## src/rtl/mem_arb_pkg.sv

```systemverilog
// Shared types and helpers for the two-port RAM arbiter: state encoding,
// byte-enable codes and the byte merge/extract functions.
package mem_arb_pkg;

  localparam int WORD_W     = 16;
  localparam int REQ_ADDR_W = 16;

  typedef enum logic [2:0] {
    IDLE,
    RD,
    MRG,
    WR,
    RESP
  } state_t;

  localparam logic [1:0] BE_NONE = 2'b00;
  localparam logic [1:0] BE_LO   = 2'b01;
  localparam logic [1:0] BE_HI   = 2'b10;
  localparam logic [1:0] BE_WORD = 2'b11;

  // Replace the enabled lane(s) of the stored word with the matching write lane(s).
  function automatic logic [WORD_W-1:0] byte_merge(input logic [WORD_W-1:0] old_word,
                                                   input logic [WORD_W-1:0] wdata,
                                                   input logic [1:0]        be);
    logic [WORD_W-1:0] merged;
    merged = old_word;
    if (be[0]) merged[7:0]  = wdata[7:0];
    if (be[1]) merged[15:8] = wdata[15:8];
    return merged;
  endfunction

  // Right-justify the selected byte; a no-op read returns zero.
  function automatic logic [WORD_W-1:0] byte_extract(input logic [WORD_W-1:0] word,
                                                     input logic [1:0]        be);
    logic [WORD_W-1:0] result;
    case (be)
      BE_WORD: result = word;
      BE_LO:   result = {8'h00, word[7:0]};
      BE_HI:   result = {8'h00, word[15:8]};
      default: result = '0;
    endcase
    return result;
  endfunction

endpackage

```

## src/rtl/mem_arb_if.sv

```systemverilog
// Bus interfaces for the arbiter: one requester port (req/ack handshake)
// and the single-port RAM bus. master = driving side, slave = responding side.
interface mem_port_if #(
  parameter int DATA_W = 16
);
  logic              req;
  logic              we;
  logic [1:0]        be;
  logic [15:0]       addr;
  logic [DATA_W-1:0] wdata;
  logic              ack;
  logic [DATA_W-1:0] rdata;

  modport master (
    output req, we, be, addr, wdata,
    input  ack, rdata
  );

  modport slave (
    input  req, we, be, addr, wdata,
    output ack, rdata
  );
endinterface

interface ram_if #(
  parameter int DATA_W = 16
);
  logic [15:0]       addr;
  logic [DATA_W-1:0] data_in;
  logic [1:0]        be;
  logic              we;
  logic [DATA_W-1:0] data_out;

  modport master (
    output addr, data_in, be, we,
    input  data_out
  );

  modport slave (
    input  addr, data_in, be, we,
    output data_out
  );
endinterface

```

## src/rtl/mem_arb_grant.sv

```systemverilog
// Two-way grant: fixed M1 priority by default; with MEM_ARB_ROUND_ROBIN_EN
// defined, conflicts go to the port not granted last (pointer resets to M1).
module mem_arb_grant (
`ifdef MEM_ARB_ROUND_ROBIN_EN
  input  logic clk,
  input  logic reset,
  input  logic take,
`endif
  input  logic req0,
  input  logic req1,
  output logic gnt_any,
  output logic gnt_port
);

  assign gnt_any = req0 | req1;

`ifdef MEM_ARB_ROUND_ROBIN_EN
  logic last_q;

  // NOTE: sequential state uses non-blocking assignments so every register
  // samples pre-edge values regardless of block ordering.
  always_ff @(posedge clk or posedge reset) begin
    if (reset) begin
      last_q <= 1'b1;
    end else if (take) begin
      last_q <= gnt_port;
    end
  end

  always_comb begin
    if (req0 && req1) begin
      gnt_port = ~last_q;
    end else begin
      gnt_port = req1;
    end
  end
`else
  assign gnt_port = req1;
`endif

endmodule

```

## src/rtl/mem_arbiter.sv

```systemverilog
// Arbiter/sequencer sharing one 16-bit word RAM between M0 and M1; byte writes
// become read-modify-write. MEM_ARB_ROUND_ROBIN_EN selects round-robin grant.
module mem_arbiter
  import mem_arb_pkg::*;
#(
  parameter int ADDR_W = 8,
  parameter int DATA_W = WORD_W
) (
  input  logic      clk,
  input  logic      reset,
  mem_port_if.slave m0,
  mem_port_if.slave m1,
  ram_if.master     ram,
  output logic      busy
);

  state_t              state_q, state_d;
  logic                gnt_any, gnt_port;

  logic                sel_we;
  logic [1:0]          sel_be;
  logic [REQ_ADDR_W-1:0] sel_addr;
  logic [DATA_W-1:0]   sel_wdata;

  logic                port_q;
  logic                we_q;
  logic [1:0]          be_q;
  logic [ADDR_W-1:0]   addr_q;
  logic [DATA_W-1:0]   wdata_q;
  logic [DATA_W-1:0]   rdata0_q, rdata1_q;

  logic                partial_wr;
  logic                resp_rd;
  logic [DATA_W-1:0]   rd_word;
  logic                unused_addr_hi;

`ifdef MEM_ARB_ROUND_ROBIN_EN
  logic take;
  assign take = (state_q == IDLE) && gnt_any;
`endif

  mem_arb_grant u_grant (
`ifdef MEM_ARB_ROUND_ROBIN_EN
    .clk      (clk),
    .reset    (reset),
    .take     (take),
`endif
    .req0     (m0.req),
    .req1     (m1.req),
    .gnt_any  (gnt_any),
    .gnt_port (gnt_port)
  );

  assign sel_we    = gnt_port ? m1.we    : m0.we;
  assign sel_be    = gnt_port ? m1.be    : m0.be;
  assign sel_addr  = gnt_port ? m1.addr  : m0.addr;
  assign sel_wdata = gnt_port ? m1.wdata : m0.wdata;

  // Address bits above ADDR_W wrap away.
  assign unused_addr_hi = ^sel_addr[REQ_ADDR_W-1:ADDR_W];

  assign partial_wr = we_q && (be_q != BE_WORD) && (be_q != BE_NONE);
  assign resp_rd    = (state_q == RESP) && !we_q;
  assign rd_word    = byte_extract(ram.data_out, be_q);

  always_ff @(posedge clk or posedge reset) begin
    if (reset) begin
      state_q <= IDLE;
    end else begin
      state_q <= state_d;
    end
  end

  // NOTE: every always_comb output gets a default first so no path leaves it
  // unassigned and a latch is never inferred.
  always_comb begin
    state_d = state_q;
    unique case (state_q)
      IDLE: begin
        if (gnt_any) begin
          if (sel_be == BE_NONE) begin
            state_d = RESP;
          end else if (sel_we && (sel_be == BE_WORD)) begin
            state_d = WR;
          end else begin
            state_d = RD;
          end
        end
      end
      RD:      state_d = partial_wr ? MRG : RESP;
      MRG:     state_d = RESP;
      WR:      state_d = RESP;
      RESP:    state_d = IDLE;
      default: state_d = IDLE;
    endcase
  end

  // Request fields are captured once at grant; the requester may drop req afterwards.
  always_ff @(posedge clk or posedge reset) begin
    if (reset) begin
      port_q  <= 1'b0;
      we_q    <= 1'b0;
      be_q    <= BE_NONE;
      addr_q  <= '0;
      wdata_q <= '0;
    end else if ((state_q == IDLE) && gnt_any) begin
      port_q  <= gnt_port;
      we_q    <= sel_we;
      be_q    <= sel_be;
      addr_q  <= sel_addr[ADDR_W-1:0];
      wdata_q <= sel_wdata;
    end
  end

  always_ff @(posedge clk or posedge reset) begin
    if (reset) begin
      rdata0_q <= '0;
      rdata1_q <= '0;
    end else if (resp_rd) begin
      if (port_q) begin
        rdata1_q <= rd_word;
      end else begin
        rdata0_q <= rd_word;
      end
    end
  end

  // RAM strobes decode from the state register alone, so reset kills ram.we at once.
  always_comb begin
    ram.addr    = {{(REQ_ADDR_W - ADDR_W){1'b0}}, addr_q};
    ram.be      = BE_WORD;
    ram.we      = (state_q == MRG) || (state_q == WR);
    ram.data_in = wdata_q;
    if (state_q == MRG) begin
      ram.data_in = byte_merge(ram.data_out, wdata_q, be_q);
    end
  end

  // The RAM word arrives during RESP, so the ack cycle forwards it; the register holds it after.
  always_comb begin
    m0.ack   = (state_q == RESP) && !port_q;
    m1.ack   = (state_q == RESP) &&  port_q;
    m0.rdata = (resp_rd && !port_q) ? rd_word : rdata0_q;
    m1.rdata = (resp_rd &&  port_q) ? rd_word : rdata1_q;
  end

  assign busy = (state_q != IDLE);

endmodule
```

## src/flat_wrapper.sv

```systemverilog
// flat-port wrapper written by rule: the top's interface ports become plain ports
module mem_arbiter_flat import mem_arb_pkg::*;
#(
  parameter int ADDR_W = 8,
  parameter int DATA_W = WORD_W
)
  (clk, reset, busy, m0_req, m0_we, m0_be, m0_addr, m0_wdata, m0_ack, m0_rdata, m1_req, m1_we, m1_be, m1_addr, m1_wdata, m1_ack, m1_rdata, ram_addr, ram_data_in, ram_be, ram_we, ram_data_out);
  mem_port_if #(.DATA_W(DATA_W)) m0_i ();
  mem_port_if #(.DATA_W(DATA_W)) m1_i ();
  ram_if #(.DATA_W(DATA_W)) ram_i ();
  input  logic clk;
  input  logic reset;
  output logic busy;
  input wire logic [$bits(m0_i.req)-1:0] m0_req;
  input wire logic [$bits(m0_i.we)-1:0] m0_we;
  input wire logic [$bits(m0_i.be)-1:0] m0_be;
  input wire logic [$bits(m0_i.addr)-1:0] m0_addr;
  input wire logic [$bits(m0_i.wdata)-1:0] m0_wdata;
  output wire logic [$bits(m0_i.ack)-1:0] m0_ack;
  output wire logic [$bits(m0_i.rdata)-1:0] m0_rdata;
  input wire logic [$bits(m1_i.req)-1:0] m1_req;
  input wire logic [$bits(m1_i.we)-1:0] m1_we;
  input wire logic [$bits(m1_i.be)-1:0] m1_be;
  input wire logic [$bits(m1_i.addr)-1:0] m1_addr;
  input wire logic [$bits(m1_i.wdata)-1:0] m1_wdata;
  output wire logic [$bits(m1_i.ack)-1:0] m1_ack;
  output wire logic [$bits(m1_i.rdata)-1:0] m1_rdata;
  output wire logic [$bits(ram_i.addr)-1:0] ram_addr;
  output wire logic [$bits(ram_i.data_in)-1:0] ram_data_in;
  output wire logic [$bits(ram_i.be)-1:0] ram_be;
  output wire logic [$bits(ram_i.we)-1:0] ram_we;
  input wire logic [$bits(ram_i.data_out)-1:0] ram_data_out;
  assign m0_i.req = m0_req;
  assign m0_i.we = m0_we;
  assign m0_i.be = m0_be;
  assign m0_i.addr = m0_addr;
  assign m0_i.wdata = m0_wdata;
  assign m0_ack = m0_i.ack;
  assign m0_rdata = m0_i.rdata;
  assign m1_i.req = m1_req;
  assign m1_i.we = m1_we;
  assign m1_i.be = m1_be;
  assign m1_i.addr = m1_addr;
  assign m1_i.wdata = m1_wdata;
  assign m1_ack = m1_i.ack;
  assign m1_rdata = m1_i.rdata;
  assign ram_addr = ram_i.addr;
  assign ram_data_in = ram_i.data_in;
  assign ram_be = ram_i.be;
  assign ram_we = ram_i.we;
  assign ram_i.data_out = ram_data_out;
  mem_arbiter #(.ADDR_W(ADDR_W), .DATA_W(DATA_W)) u_core (.clk(clk), .reset(reset), .m0(m0_i), .m1(m1_i), .ram(ram_i), .busy(busy));
endmodule
```

## config.mk

```make
export PLATFORM = asap7
export DESIGN_NAME = mem_arbiter_flat
export DESIGN_NICKNAME = d
export VERILOG_FILES = /design/src/rtl/mem_arb_pkg.sv /design/src/rtl/mem_arb_if.sv /design/src/rtl/mem_arb_grant.sv /design/src/rtl/mem_arbiter.sv /design/src/flat_wrapper.sv
export SDC_FILE = /design/constraint.sdc
export NUM_CORES = 1
export LEC_CHECK = 0
export BUFFER_PORTS_ARGS = -buffer_cell BUFx2_ASAP7_75t_R
export CORE_MARGIN = 0.5
export CORE_UTILIZATION = 45
export CORNER = BC
export CTS_BUF_LIST = BUFx8_ASAP7_75t_R
export CTS_CLUSTER_DIAMETER = 8
export CTS_CLUSTER_SIZE = 12
export DETAILED_ROUTE_END_ITERATION = 16
export HOLD_SLACK_MARGIN = 8.0
export PLACE_DENSITY = 0.75
export SLEW_MARGIN = 30
export SYNTH_ARGS = -nofsm -noshare
export SYNTH_HDL_FRONTEND = slang
export SYNTH_HIERARCHICAL = 1
export SYNTH_MINIMUM_KEEP_SIZE = 0
export SYNTH_SLANG_ARGS = --single-unit
```

## constraint.sdc

```tcl
# times in ps, capacitances in fF
create_clock -name clk -period 200 [get_ports clk]
set_input_delay 40 -clock clk [delete_from_list [all_inputs] [get_ports clk]]
set_output_delay 40 -clock clk [all_outputs]
set_load 1 [all_outputs]
```

* Word level (Yosys, flattened, before mapping) *
Cells that the tools add are included.

storage, ports and cells
  word-level logic and storage cells = 54
  output and inout port bits = 70
  input bits = 90
  register bits = 63

operators by class
  equality and inequality tests = 10
  bitwise operators = 2
  mux-type cells = 15
  reductions and logical operators = 19

operators by type and width
  kind                                                   count
  2-to-1 mux 16 bit                                      4
  one-hot mux 16 bit (3 select lines)                    1
  2-to-1 mux 8 bit                                       3
  logical AND 1 bit                                      9
  2-to-1 mux 3 bit                                       3
  one-hot mux 3 bit (3 select lines)                     1
  == test 2 bit, second input constant                   3
  == test 3 x 2 -> 1 bit, second input constant          2
  2-to-1 mux 2 bit                                       2
  AND reduction 2 bit                                    2
  == test 3 x 1 -> 1 bit, second input constant          1
  == test 3 bit, second input constant                   1
  zero test 3 bit                                        1
  nonzero test 3 bit                                     1
  == test 2 x 1 -> 1 bit, second input constant          1
  zero test 1 bit                                        2
  zero test 2 bit                                        1
  inequality test 2 x 1 -> 1 bit, second input constant  1
  inequality test 2 bit, second input constant           1
  nonzero test 2 bit                                     1
  OR reduction 2 bit                                     1
  logical OR 1 bit                                       1
  2-to-1 mux 1 bit                                       1
  NOT 1 bit                                              1
  OR 1 bit                                               1

* Logic depth before layout (Yosys ltp) *
Gate-level depths: netlist of the first run.

  word-level depth = 7
  gate-level depth with buffers = 7
  mapped depth without buffers = 4

* Hierarchy *
Netlist of the first run, hierarchy kept.

modules (own cells, without submodules)
  module         sequential area each (um^2)  area an instance (um^2)  times used  cells an instance
  mem_arbiter    23.882                       50.928                   1           362
  mem_arb_grant  0.000                        0.248                    1           2

* Worst setup path before layout of the first run *
OpenSTA, ideal clock, no wires.

  path kind = register -> output
  start = register u_core.state_q[0]
  end = output m1_rdata[10]
  arrival time = 157.6 ps
  path buffers = 1
  slack = 2.4 ps
  cell stages (with the launch flop) = 6
  required time = 160.0 ps
  cells stage by stage = DFFASRHQNx1 NAND2x1 OR4x1 BUFx3 NAND2x1 OA21x2

on the way
  word-level cells in the longest chain between the ends = 4

RTL lines
  element                 RTL line            text
  start, declared         mem_arbiter.sv:17   state_t state_q, state_d;
  start signal, assigned  mem_arbiter.sv:70   state_q <= state_d;
  == test 3 bit           mem_arbiter.sv:63   assign resp_rd = (state_q == RESP) && !we_q;
  logical AND 1 bit       mem_arbiter.sv:63
  logical AND 1 bit       mem_arbiter.sv:144  m1.rdata = (resp_rd && port_q) ? rd_word : rdata1_q;
  2-to-1 mux 16 bit       mem_arbiter.sv:144
  end, declared           flat_wrapper.sv:27  output wire logic [$bits(m1_i.rdata)-1:0] m1_rdata;

No other way between the ends.

* Worst setup path after layout of the first run *
  start = register u_core.port_q
  end = output m0_rdata[11]

on the way
  word-level cells in the longest chain between the ends = 3

RTL lines
  element                 RTL line            text
  start, declared         mem_arbiter.sv:25   logic port_q;
  start signal, assigned  mem_arbiter.sv:107  port_q <= gnt_port;
  zero test 1 bit         mem_arbiter.sv:143  m0.rdata = (resp_rd && !port_q) ? rd_word : rdata0_q;
  logical AND 1 bit       mem_arbiter.sv:143
  2-to-1 mux 16 bit       mem_arbiter.sv:143
  end, declared           flat_wrapper.sv:20  output wire logic [$bits(m0_i.rdata)-1:0] m0_rdata;

No other way between the ends.

==> results of run 1 <==
==> per-stage QoR <==
step	setup TNS [ps]	utilization (%)	setup WS (ps)
3_3_place_gp	0	59.2	1.37
3_5_place_dp	-6.50	59.2	-1.14
2_1_floorplan	0	-	2.35
6_report	-1824	64.1	-40.9
4_1_cts	-1791	63.0	-39.2
5_1_grt	-2110	64.1	-45.9
==> what timing repair did <==
| action | 4_1_cts | 5_1_grt |
|---|---|---|
| pin swaps | 8 | 2 |
| setup buffers | 5 | 6 |
| gates resized for setup | 62 | 16 |
| setup endpoints to repair | 48 | 50 |
| cloned | 6 | 0 |
==> how the worst min path moves through the flow <==
| stage | from | end | slack [ps] | cells past startpoint |
|---|---|---|---|---|
| after floorplan | u_core/addr_q[0] | u_core/addr_q[0] | 38 | 1 |
| after global placement | u_core/addr_q[5] | u_core/addr_q[5] | 39 | 1 |
| after detailed placement | u_core/addr_q[3] | u_core/addr_q[3] | 39 | 1 |
| after CTS | reset | u_core/rdata0_q[14] | 11 | 2 |
| after global routing | reset | u_core/rdata0_q[14] | 11 | 2 |
| final | reset | u_core/rdata0_q[14] | 11 | 2 |
==> synth_stat cells <==
cell and count:
OR2x6 1, AO22x1 8, OR4x1 3, NAND2x1 61, AND2x2 10, OR3x1 3, AND3x1 3, DFFASRHQNx1 63
BUFx12f 1, AND2x4 1, BUFx6f 2, INVx1 44, TIELOx1 1, NAND2x2 1, BUFx3 9, OA21x2 34
OA211x2 28, AOI21x1 27, OA22x2 1, NOR2x1 19, XNOR2x2 1, AO21x1 17, AND3x4 1, AND4x1 3
BUFx2 21, TIEHIx1 1
==> layout by cell type, fill, tap and decap left out, drive strengths merged, types with 8 or more instances in the layout <==
master	synthesis	routed
OA21	34	34
AOI21	27	27
TIELO	1	8
DFFASRHQN	63	63
INV	44	49
AO21	17	17
BUF	33	185
TIEHI	1	65
NAND2	62	62
OA211	28	28
AO22	8	8
AND2	11	11
NOR2	19	19
==> final cells by class <==
class	instances	share of cell area, %
sequential	63	33.5
clock buffer	11	2.70
timing repair buffer	174	20.3
tie	73	4.47
multi-input combinational	222	32.7
tap	78	3.19
inverter	44	2.82
clock inverter	5	0.388
==> worst reg2reg max path, delay by kind of cell (launching register included) <==
| kind | cells | stage delay, ps |
|---|---|---|
| AOI/OAI and AO/OA | 2 | 51 |
| and+or+nand+nor | 2 | 41 |
| DFF | 1 | 49 |
| buffers and inverters | 2 | 35 |
==> cell families (layout without fill, tap and decap cells) <==
kind of cell              count (synthesis)  in the layout  share of synthesized area [%]
DFF                                      63             63                           46.7
buffers and inverters                    77            234                           9.37
and+or+nand+nor                         106            106                           18.9
other                                     2             73                          0.171
xor gates and xnor gates                  1              1                          0.313
AOI/OAI and AO/OA                       115            115                           24.6
==> sequential cells by signal (all words and copies together) (netlist names) <==
signal           flops
u_core/be_q          2
u_core/addr_q        8
u_core/we_q          1
u_core/rdata1_q     16
u_core/wdata_q      16
u_core/state_q       3
u_core/rdata0_q     16
u_core/port_q        1
==> metal layers <==
layer / GRT usage [%] / up-vias / share of wire, %
M1: - / 1560 / -
M2: 23.8 / 2122 / 37
M3: 19.8 / 317 / 47
M4: 3.79 / 70 / 12
M7: 0 / - / 0
M5: 4.22 / 0 / 4.3
M6: 0 / 0 / 0
==> report_power, final <==
group / total [mW] / switching (mW) / internal, mW / leakage (nW)
logic: 1.79 / 0.752 / 1.04 / 28.9
clock network: 0.428 / 0.174 / 0.254 / 1.82
registers: 1.06 / 0.195 / 0.866 / 7.55
total: 3.28 / 1.12 / 2.16 / 38.3
==> key figures, run 1 <==
Yosys
  – Gate Count Post-Synth: 364
  – Cell accounting for the most synthesized area: DFFASRHQNx1
  – Syn avg cell area: 0.141 µm²
  – Seq/Total Area, Yosys: 46.7%
  – Cell Area, Synth: 51.2 µm²
  – YS warnings: 34
  – Post-synth top area share: 46.7%
  – Synth Register Bits: between 60 and 70
  – Largest cells by area after synthesis: DFFASRHQNx1 47%, NAND2x1 10%, OA21x2 6.8%
  – Unique masters post-synth: 26

Cells and area
  – Storage element area: 23.9 µm²
  – Area of the multi-input gates: ~23 µm²
  – Fillers: roughly 640
  – Layout cell share with drive strength beyond 1: just under 50%
  – Area Growth Syn to Fin: 39.5%
  – Fin cells: 670
  – Final net count: approximately 680
  – Ant. Diodes: 0
  – Cell area after layout: roughly 71 µm²

Critical path
  – End of the worst register-to-register path: u_core/wdata_q[9]
  – Worst path slowest cell: DFFASRHQNx1
  – FF-to-FF path depth: 6
  – Max incr delay on CP: 46 ps
  – Arrival time at the worst endpoint: 201 ps
  – Critical Path Start: u_core/port_q
  – Bufs and invs on worst path: 3
  – CP delay by family, top: simple AND/OR/NAND/NOR gates
  – Reg-to-reg startpoint: u_core/state_q[2]
  – Worst path required time: around 160 ps
  – Critical path depth in cells: 6
  – CP Capture Point: m0_rdata[11]
  – Crit path capture type: output port
  – Critical Path Fanout Max: 12
  – R2R setup slack: between 10 and 15 ps
  – CP Class: flop to output port
  – CP cell instances: INVx1 -> OR4x2 -> BUFx6f -> NAND2x1 -> OA21x2 -> BUFx2
  – CP Launch Type: flop

Power
  – P_leak: 38.3 nW
  – VDD IR max: approximately 17 mV
  – Pwr/cell area: approximately 46000 mW/mm²
  – PnR Total Power: 3.28 mW

STA
  – Hold_ws: roughly 11 ps
  – Slew @ Worst Pin: 73.3 ps
  – Fin worst setup slack: -40.9 ps
  – RSZ-0062 raised after global routing: yes
  – Count of final setup violators: a little under 50
  – Worst slew margin relative to its limit: 77.1%
  – Fin. max-slew vios: 0
  – Final period util: 120%
  – Fin Clk Skew: 1.76 ps
  – F_max: slightly above 4000 MHz
  – Final Hold Vio Count: 0
  – Crit path time final: between 200 and 250 ps

Drt
  – DRT Pass-1 Iters: 2
  – Wire length on M4: approximately 140 µm
  – Post-route DRC: 0
  – M2 wire length: between 400 and 500 µm
  – DR vias: ~4100
  – Vias per inst: 6.07
  – WL per Instance: roughly 1.7 µm
  – DRT antenna net count: 0
  – M3 WL: between 500 and 600 µm
  – Starting DRC count in detailed routing: 99
  – Final WL: between 1 and 1.5 mm

Floorplanning
  – CORE AREA: 111 µm²
  – Chip Width: approximately 12 µm
  – Die height: roughly 12 µm
  – Die Outline Area: between 100 and 150 µm²
  – Io pins: between 150 and 200
  – Initial Util: a little under half
  – Row cnt: 39

Clock network
  – Clock root buffer: BUFx8
  – Clock Path Buffers: 2
  – Clk sink count: 63
  – H-tree depth: 3
  – Worst-path clk slew: 11 ps
  – Worst skew pair latency: approximately 39 ps
  – CTS tree: built
  – Total CTS buffers: 9
  – Hold-fix buffer count after cts: 0

Run
  – Max-Cap Viols: 0

Placement
  – Port buffer count: 133
  – HPWL Detailed: 893 µm
  – GP Congestion: just under 0.6
  – Placed inst area: about 66 µm²
  – Placed cells: between 600 and 700

Run status
  – Violated checks: setup timing
  – Status: finished with violations

GRT
  – First-pass GRT wire length: 1.81 mm
  – Largest net degree at the start of global routing: slightly below 50
  – GRT Overall Usage: between 10% and 20%
  – Gr ovfl total: 0
  – Vias in the first global route: between 3000 and 4000

Worst hold path
  – Worst hold path type: input port to async pin
No activity file was read; power rests on OpenSTA's default activity.
==> inputs of run 2 (changes only) <==
--- a/config.mk
+++ b/config.mk
@@ -5,6 +5,7 @@
 export SDC_FILE = /design/constraint.sdc
 export NUM_CORES = 1
 export LEC_CHECK = 0
+export ABC_AREA = 1
 export BUFFER_PORTS_ARGS = -buffer_cell BUFx2_ASAP7_75t_R
 export CORE_MARGIN = 0.5
 export CORE_UTILIZATION = 45
@@ -14,7 +15,7 @@
 export CTS_CLUSTER_SIZE = 12
 export DETAILED_ROUTE_END_ITERATION = 16
 export HOLD_SLACK_MARGIN = 8.0
-export PLACE_DENSITY = 0.75
+export PLACE_DENSITY = 0.73
 export SLEW_MARGIN = 30
 export SYNTH_ARGS = -nofsm -noshare
 export SYNTH_HDL_FRONTEND = slang
==> key figures, run 2 <==
Drt
  – DRT antenna net count: 0 (unchanged)
  – Final WL: 1.21 mm (+6.8%)
  – DRT Pass-1 Iters: 3 (+1)
  – Vias per inst: 5.92 (-2.5%)
  – WL per Instance: 1.61 µm (-4.6%)
  – Post-route DRC: 0 (unchanged)
  – DR vias: 4441 (+9.1%)
  – Starting DRC count in detailed routing: 132 (+33%)

Floorplanning
  – Die height: 12.6 µm (+8.0%)
  – Initial Util: 46.2% (+0.28 points)
  – Io pins: 160 (unchanged)
  – Chip Width: 12.6 µm (+8.0%)
  – CORE AREA: 131 µm² (+18%)
  – Row cnt: 42 (+7.7%)
  – Die Outline Area: 159 µm² (+17%)

Critical path
  – Worst path required time: 160 ps (about the same)
  – Arrival time at the worst endpoint: 203 ps (+2 ps)
  – R2R setup slack: 11 ps (about the same)
  – Reg-to-reg startpoint: u_core/state_q[2]
  – FF-to-FF path depth: 7 (+1)
  – CP Class: flop to output port
  – CP Launch Type: flop
  – End of the worst register-to-register path: u_core/wdata_q[4]
  – Critical Path Fanout Max: 13 (+1)
  – Critical Path Start: u_core/state_q[1]
  – Crit path capture type: output port

STA
  – F_max: 4120 MHz (-0.79%)
  – Final period util: 121% (+0.96 points)
  – Fin worst setup slack: -42.8 ps (-1.91 ps)
  – RSZ-0062 raised after global routing: yes
  – Final Hold Vio Count: 0 (unchanged)
  – Slew @ Worst Pin: 73.8 ps (+0.495 ps)
  – Hold_ws: 11.7 ps (+0.596 ps)
  – Crit path time final: 243 ps (+1.91 ps)
  – Fin Clk Skew: 1.60 ps (-0.165 ps)
  – Worst slew margin relative to its limit: 76.9% (-0.15 points)
  – Fin. max-slew vios: 0 (unchanged)
  – Count of final setup violators: 50 (+2.0%)

Clock network
  – H-tree depth: 3 (unchanged)
  – Clock Path Buffers: 2 (unchanged)
  – Worst-path clk slew: 11 ps (about the same)
  – Worst skew pair latency: 39 ps (about the same)
  – Hold-fix buffer count after cts: 0 (unchanged)
  – CTS tree: built
  – Clock root buffer: BUFx8
  – Total CTS buffers: 9 (unchanged)
  – Clk sink count: 63 (unchanged)

Yosys
  – Unique masters post-synth: 25 (-3.8%)
  – Gate Count Post-Synth: 443 (+22%)
  – Largest cells by area after synthesis: DFFASRHQNx1 39%, NAND2x1 12%, NAND3x1 9.3%
  – Post-synth ARST share: 100% (unchanged)
  – Seq/Total Area, Yosys: 39.5% (-7.2 points)
  – Cell accounting for the most synthesized area: DFFASRHQNx1
  – Syn avg cell area: 0.137 µm² (-2.8%)
  – Count leader, synth: NAND2x1
  – Top FF cell, synth: DFFASRHQNx1
  – Synth Register Bits: 63 (unchanged)
  – Cell Area, Synth: 60.5 µm² (+18%)
  – Post-synth top area share: 39.5% (-7.2 points)
  – YS warnings: 34 (unchanged)
  – Synth cell count leaders: 85 x NAND2x1, 63 x DFFASRHQNx1, 56 x AO21x1

Cells and area
  – Layout cell share with drive strength beyond 1: 41.1% (-7.7 points)
  – Fin cells: 750 (+12%)
  – Ant. Diodes: 0 (unchanged)
  – Area Growth Syn to Fin: 31.3%
  – Top Registers: u_core/rdata0_q (16), u_core/rdata1_q (16), u_core/wdata_q (16)
  – Most common cell after layout, fill and taps aside: BUFx2
  – Final net count: 752 (+11%)
  – Commonest non-fill, non-tap cells in the layout: 90 x BUFx2, 84 x NAND2x1, 69 x BUFx3, 65 x TIEHIx1, 63 x DFFASRHQNx1
  – Cell area after layout: 79.5 µm² (+11%)

Power
  – VDD IR max: 10.6 mV (-38%)
  – Pwr/cell area: 41100 mW/mm² (-10%)
  – P_leak: 43.4 nW (+13%)

GRT
  – Largest net degree at the start of global routing: 39 (-20%)
  – GRT Overall Usage: 9.66% (-0.77 points)
  – Gr ovfl total: 0 (unchanged)
  – Vias in the first global route: 4428 (+14%)
  – First-pass GRT wire length: 2.00 mm (+11%)

Run
  – Max-Cap Viols: 0 (unchanged)

Placement
  – Placed cells: 717 (+12%)
  – HPWL Detailed: 962 µm (+7.8%)
  – Port buffer count: 133 (unchanged)
  – Placed inst area: 74.3 µm² (+13%)
  – GP Congestion: 0.559 (-5.3%)

Worst hold path
  – Worst hold path type: input port to async pin

Run status
  – Status: finished with violations
  – Violated checks: setup timing
==> run 2: critical path: stages, from the launching register on <==
cell	delay (ps)
DFFASRHQNx1	49
NAND2x2	22
NOR3x2	19
BUFx6f	21
AO21x1	20
NAND2x1	12
BUFx3	15
==> run 2: power by group <==
group          switching, mW  total [mW]  internal, mW
clock                  0.176       0.410         0.234
combinational           1.00        1.94         0.936
sequential             0.124       0.920         0.796
total                   1.30        3.27          1.97
==> run 2: how the worst max path moves through the flow <==
stage	slack (ps)	cells after the start	end
6_report	-43	6	m1_rdata[4]
5_1_grt	-49	6	m1_rdata[1]
4_1_cts	-41	6	m1_rdata[4]
3_5_place_dp	-11	7	ram_data_in[13]
3_3_place_gp	-9	7	ram_data_in[14]
2_1_floorplan	4	5	m1_rdata[0]
==> run 2: stage by stage <==
stage | setup TNS, ps | utilization [%] | setup WS (ps) | total power [mW]
global route | -2151 | 60.7 | -48.7 | 3.38
finish | -1823 | 60.7 | -42.8 | 3.27
global placement | -120 | 56.7 | -9.05 | 2.65
CTS | -1760 | 60.3 | -40.5 | 3.25
floorplan | 0 | - | 3.85 | 2.31
detailed placement | -161 | 56.7 | -10.6 | 2.68
==> run 2: final cells by class <==
cell class / instances / area (µm²)
tie: 73 / 3.19
clock buffer: 10 / 1.75
fill: 718 / 51.6
inverter: 40 / 1.84
tap: 84 / 2.45
clock inverter: 5 / 0.306
multi-input combinational: 301 / 31.2
timing repair buffer: 174 / 14.9
sequential: 63 / 23.9
==> run 2: logic make-up (layout without fill, tap and decap cells) <==
logic type | count (synthesis) | after routing | share of synthesized area [%]
compound gates | 104 | 104 | 16.7
xor+xnor | 1 | 1 | 0.265
buf+inv | 79 | 229 | 9.71
flops | 63 | 63 | 39.5
other cells | 2 | 73 | 0.145
simple gates | 194 | 196 | 33.7
==> run 2: per-layer routing <==
| layer | wire (µm) | global-route usage, % |
|---|---|---|
| M7 | 0 | 0 |
| M5 | 52 | 3.67 |
| M6 | 0 | 0 |
| M3 | 595 | 19.1 |
| M2 | 461 | 21.6 |
| M4 | 95 | 3.08 |
==> run 2: timing repair <==
action | 4_1_cts | 5_1_grt
endpoints found under the setup margin | 52 | 52
setup buffers | 11 | 3
pin swaps | 15 | 5
gates resized for setup | 55 | 4
gates cloned | 3 | 1
==> inputs of run 3 (changes only) <==
==> constraint.sdc (replaced) <==
# times in ps, capacitances in fF
create_clock -name clk -period 290 [get_ports clk]
set_input_delay 58 -clock clk [delete_from_list [all_inputs] [get_ports clk]]
set_output_delay 58 -clock clk [all_outputs]
set_load 1 [all_outputs]
==> key figures, run 3 (synthesis gave the netlist of run 2 again) <==
Run status
  – Status: finished clean

Critical path
  – Critical Path Fanout Max: 14 (+1)
  – CP Launch Type: flop
  – Bufs and invs on worst path: 2 (unchanged)
  – Worst path required time: 232 ps (+72 ps)
  – CP delay by family, top: simple AND/OR/NAND/NOR gates
  – CP cell instances: NAND2x2 -> NOR3x2 -> BUFx6f -> AO21x1 -> NAND2x1 -> BUFx2
  – Worst path slowest cell: DFFASRHQNx1
  – CP Class: flop to output port
  – Arrival time at the worst endpoint: 219 ps (+16 ps)
  – Max incr delay on CP: 54 ps (+5 ps)
  – Crit path capture type: output port

Placement
  – GP Congestion: 0.555 (-0.61%)
  – Placed cells: 701 (-2.2%)
  – Pre-CTS WS: 41.9 ps (+52.5 ps)
  – HPWL Detailed: 902 µm (-6.3%)
  – Port buffer count: 133 (unchanged)

Clock network
  – Clk sink count: 63 (unchanged)
  – Worst skew pair latency: 39 ps (about the same)
  – Total CTS buffers: 9 (unchanged)
  – Worst-path clk slew: 11 ps (about the same)
  – Clock Path Buffers: 2 (unchanged)
  – CTS tree: built
  – Hold-fix buffer count after cts: 0 (unchanged)
  – H-tree depth: 3 (unchanged)
  – CTS resizes: 0 (-100%)
  – Clock root buffer: BUFx8

GRT
  – M4 GRT Util: 3.58% (+0.50 points)
  – Gr ovfl total: 0 (unchanged)
  – GRT Overall Usage: 9.18% (-0.48 points)
  – Global routing usage on M3: 17.2% (-1.9 points)
  – Vias in the first global route: 4171 (-5.8%)
  – GR peak layer: M2
  – First-pass GRT wire length: 1.91 mm (-4.6%)
  – GRT M2 Usage: 20.8% (-0.76 points)
  – Largest net degree at the start of global routing: 65 (+67%)

STA
  – Final Hold Vio Count: 0 (unchanged)
  – Worst slew margin relative to its limit: 50.4% (-27 points)
  – Fin Clk Skew: 1.83 ps (+0.239 ps)
  – Fin worst setup slack: 13.3 ps (+56.1 ps)
  – F_max: between 3000 and 4000 MHz
  – Fin. max-slew vios: 0 (unchanged)
  – Final period util: 95.4%
  – Crit path time final: roughly 280 ps
  – Post-Route Setup TNS: 0 ps (+1823 ps)
  – RSZ-0062 raised after global routing: no
  – Slew @ Worst Pin: 159 ps (+84.8 ps)
  – Count of final setup violators: 0 (-100%)

Power
  – Pwr/cell area: 27600 mW/mm² (-33%)
  – Net Sw Frac: 40.8% (+1.0 points)
  – P_leak: 38.6 nW (-11%)
  – Psw: 853 µW (-34%)
  – Clk network pwr share: 13.6% (+1.0 points)
  – Internal power: 1.23 mW (-37%)
  – Sequential Power Share: 30.9% (+2.7 points)
  – VDD IR max: 7.41 mV (-30%)
  – Comb power frac: 55.6% (-3.7 points)

Drt
  – Starting DRC count in detailed routing: 150 (+14%)
  – Vias per inst: 5.92 (about the same)
  – DRT Pass-1 Iters: 3 (unchanged)
  – DR vias: 4289 (-3.4%)
  – Final WL: 1.15 mm (-4.6%)
  – Post-route DRC: 0 (unchanged)
  – WL per Instance: 1.58 µm (-1.4%)
  – DRT antenna net count: 0 (unchanged)

Cells and area
  – Fillers: 701 (-2.4%)
  – Commonest non-fill, non-tap cells in the layout: 133 x BUFx2, 85 x NAND2x1, 65 x TIEHIx1, 63 x DFFASRHQNx1, 56 x AO21x1
  – Area Growth Syn to Fin: 25.0%
  – Storage element area: 23.9 µm² (unchanged)
  – Area of the multi-input gates: 30.7 µm² (-1.5%)
  – Fin util: 57.7% (-2.9 points)
  – Top Registers: u_core/rdata0_q (16), u_core/rdata1_q (16), u_core/wdata_q (16)
  – Layout cell share with drive strength beyond 1: 38.2% (-2.9 points)
  – Ant. Diodes: 0 (unchanged)
  – Fin cells: 725 (-3.3%)
  – Final net count: 726 (-3.5%)
  – Most common cell after layout, fill and taps aside: BUFx2

Floorplanning
  – Die height: 12.6 µm (unchanged)
  – Initial Util: 46.2% (unchanged)
  – CORE AREA: 131 µm² (unchanged)
  – Die Outline Area: 159 µm² (unchanged)
  – Row cnt: 42 (unchanged)
  – Io pins: 160 (unchanged)
  – Chip Width: 12.6 µm (unchanged)

Worst hold path
  – Worst hold path type: flop to flop

Run
  – Max-Cap Viols: 0 (unchanged)
==> run 3: worst paths after layout <==
| kind | start | end | slack (ps) | cells past startpoint |
|---|---|---|---|---|
| min in group asynchronous | reset | u_core/rdata0_q[11] | 52 | 3 |
| max in group asynchronous | reset | u_core/wdata_q[11] | 195 | 3 |
| max | u_core/state_q[0] | m1_rdata[8] | 13 | 6 |
| min | u_core/rdata0_q[7] | u_core/rdata0_q[7] | 44 | 2 |
| min reg2reg | u_core/rdata0_q[7] | u_core/rdata0_q[7] | 44 | 2 |
| max reg2reg | u_core/state_q[2] | u_core/addr_q[0] | 89 | 7 |
==> run 3: final cells by class <==
| type | count | area share [%] |
|---|---|---|
| repair buffers | 150 | 15.2 |
| multi-input cells | 299 | 40.6 |
| tie cells | 73 | 4.22 |
| clock buffers | 10 | 2.31 |
| well taps | 84 | 3.24 |
| flip-flops and latches | 63 | 31.6 |
| clock inverters | 6 | 0.443 |
| inverters | 40 | 2.41 |
==> run 3: power by group through the flow <==
stage	clock, mW	combinational [mW]	sequential [mW]
floorplan	0	0.959	0.637
global placement	0	1.12	0.660
detailed placement	0	1.13	0.661
CTS	0.286	1.14	0.653
global route	0.296	1.22	0.654
finish	0.283	1.16	0.644
==> run 3: stage by stage <==
step	instance area [µm²]	power, mW	hold slack, ps
3_5_place_dp	72.8	1.79	43.9
5_1_grt	75.7	2.17	43.7
6_report	75.7	2.09	44.1
2_1_floorplan	63.6	1.60	43.9
4_1_cts	75.0	2.08	43.7
3_3_place_gp	72.8	1.78	43.5
==> run 3: metal layers <==
metal,wire length (µm),part of all wire [%]
M3,546,48
M5,57,5.0
M6,0,0
M4,111,9.7
M2,433,38
M7,0,0
==> run 3: worst reg2reg max path, stage delays in order (launching register included) <==
cell and delay (ps):
DFFASRHQNx1 42, BUFx6f 19, BUFx3 16, INVx2 8, NOR2x2 12, NAND2x2 28, BUFx3 37, OA21x2 26
==> run 3: what timing repair did <==
action / CTS / global route
setup buffers: 1 / 7
pin swaps: 0 / 1
setup endpoints to repair: 12 / 21
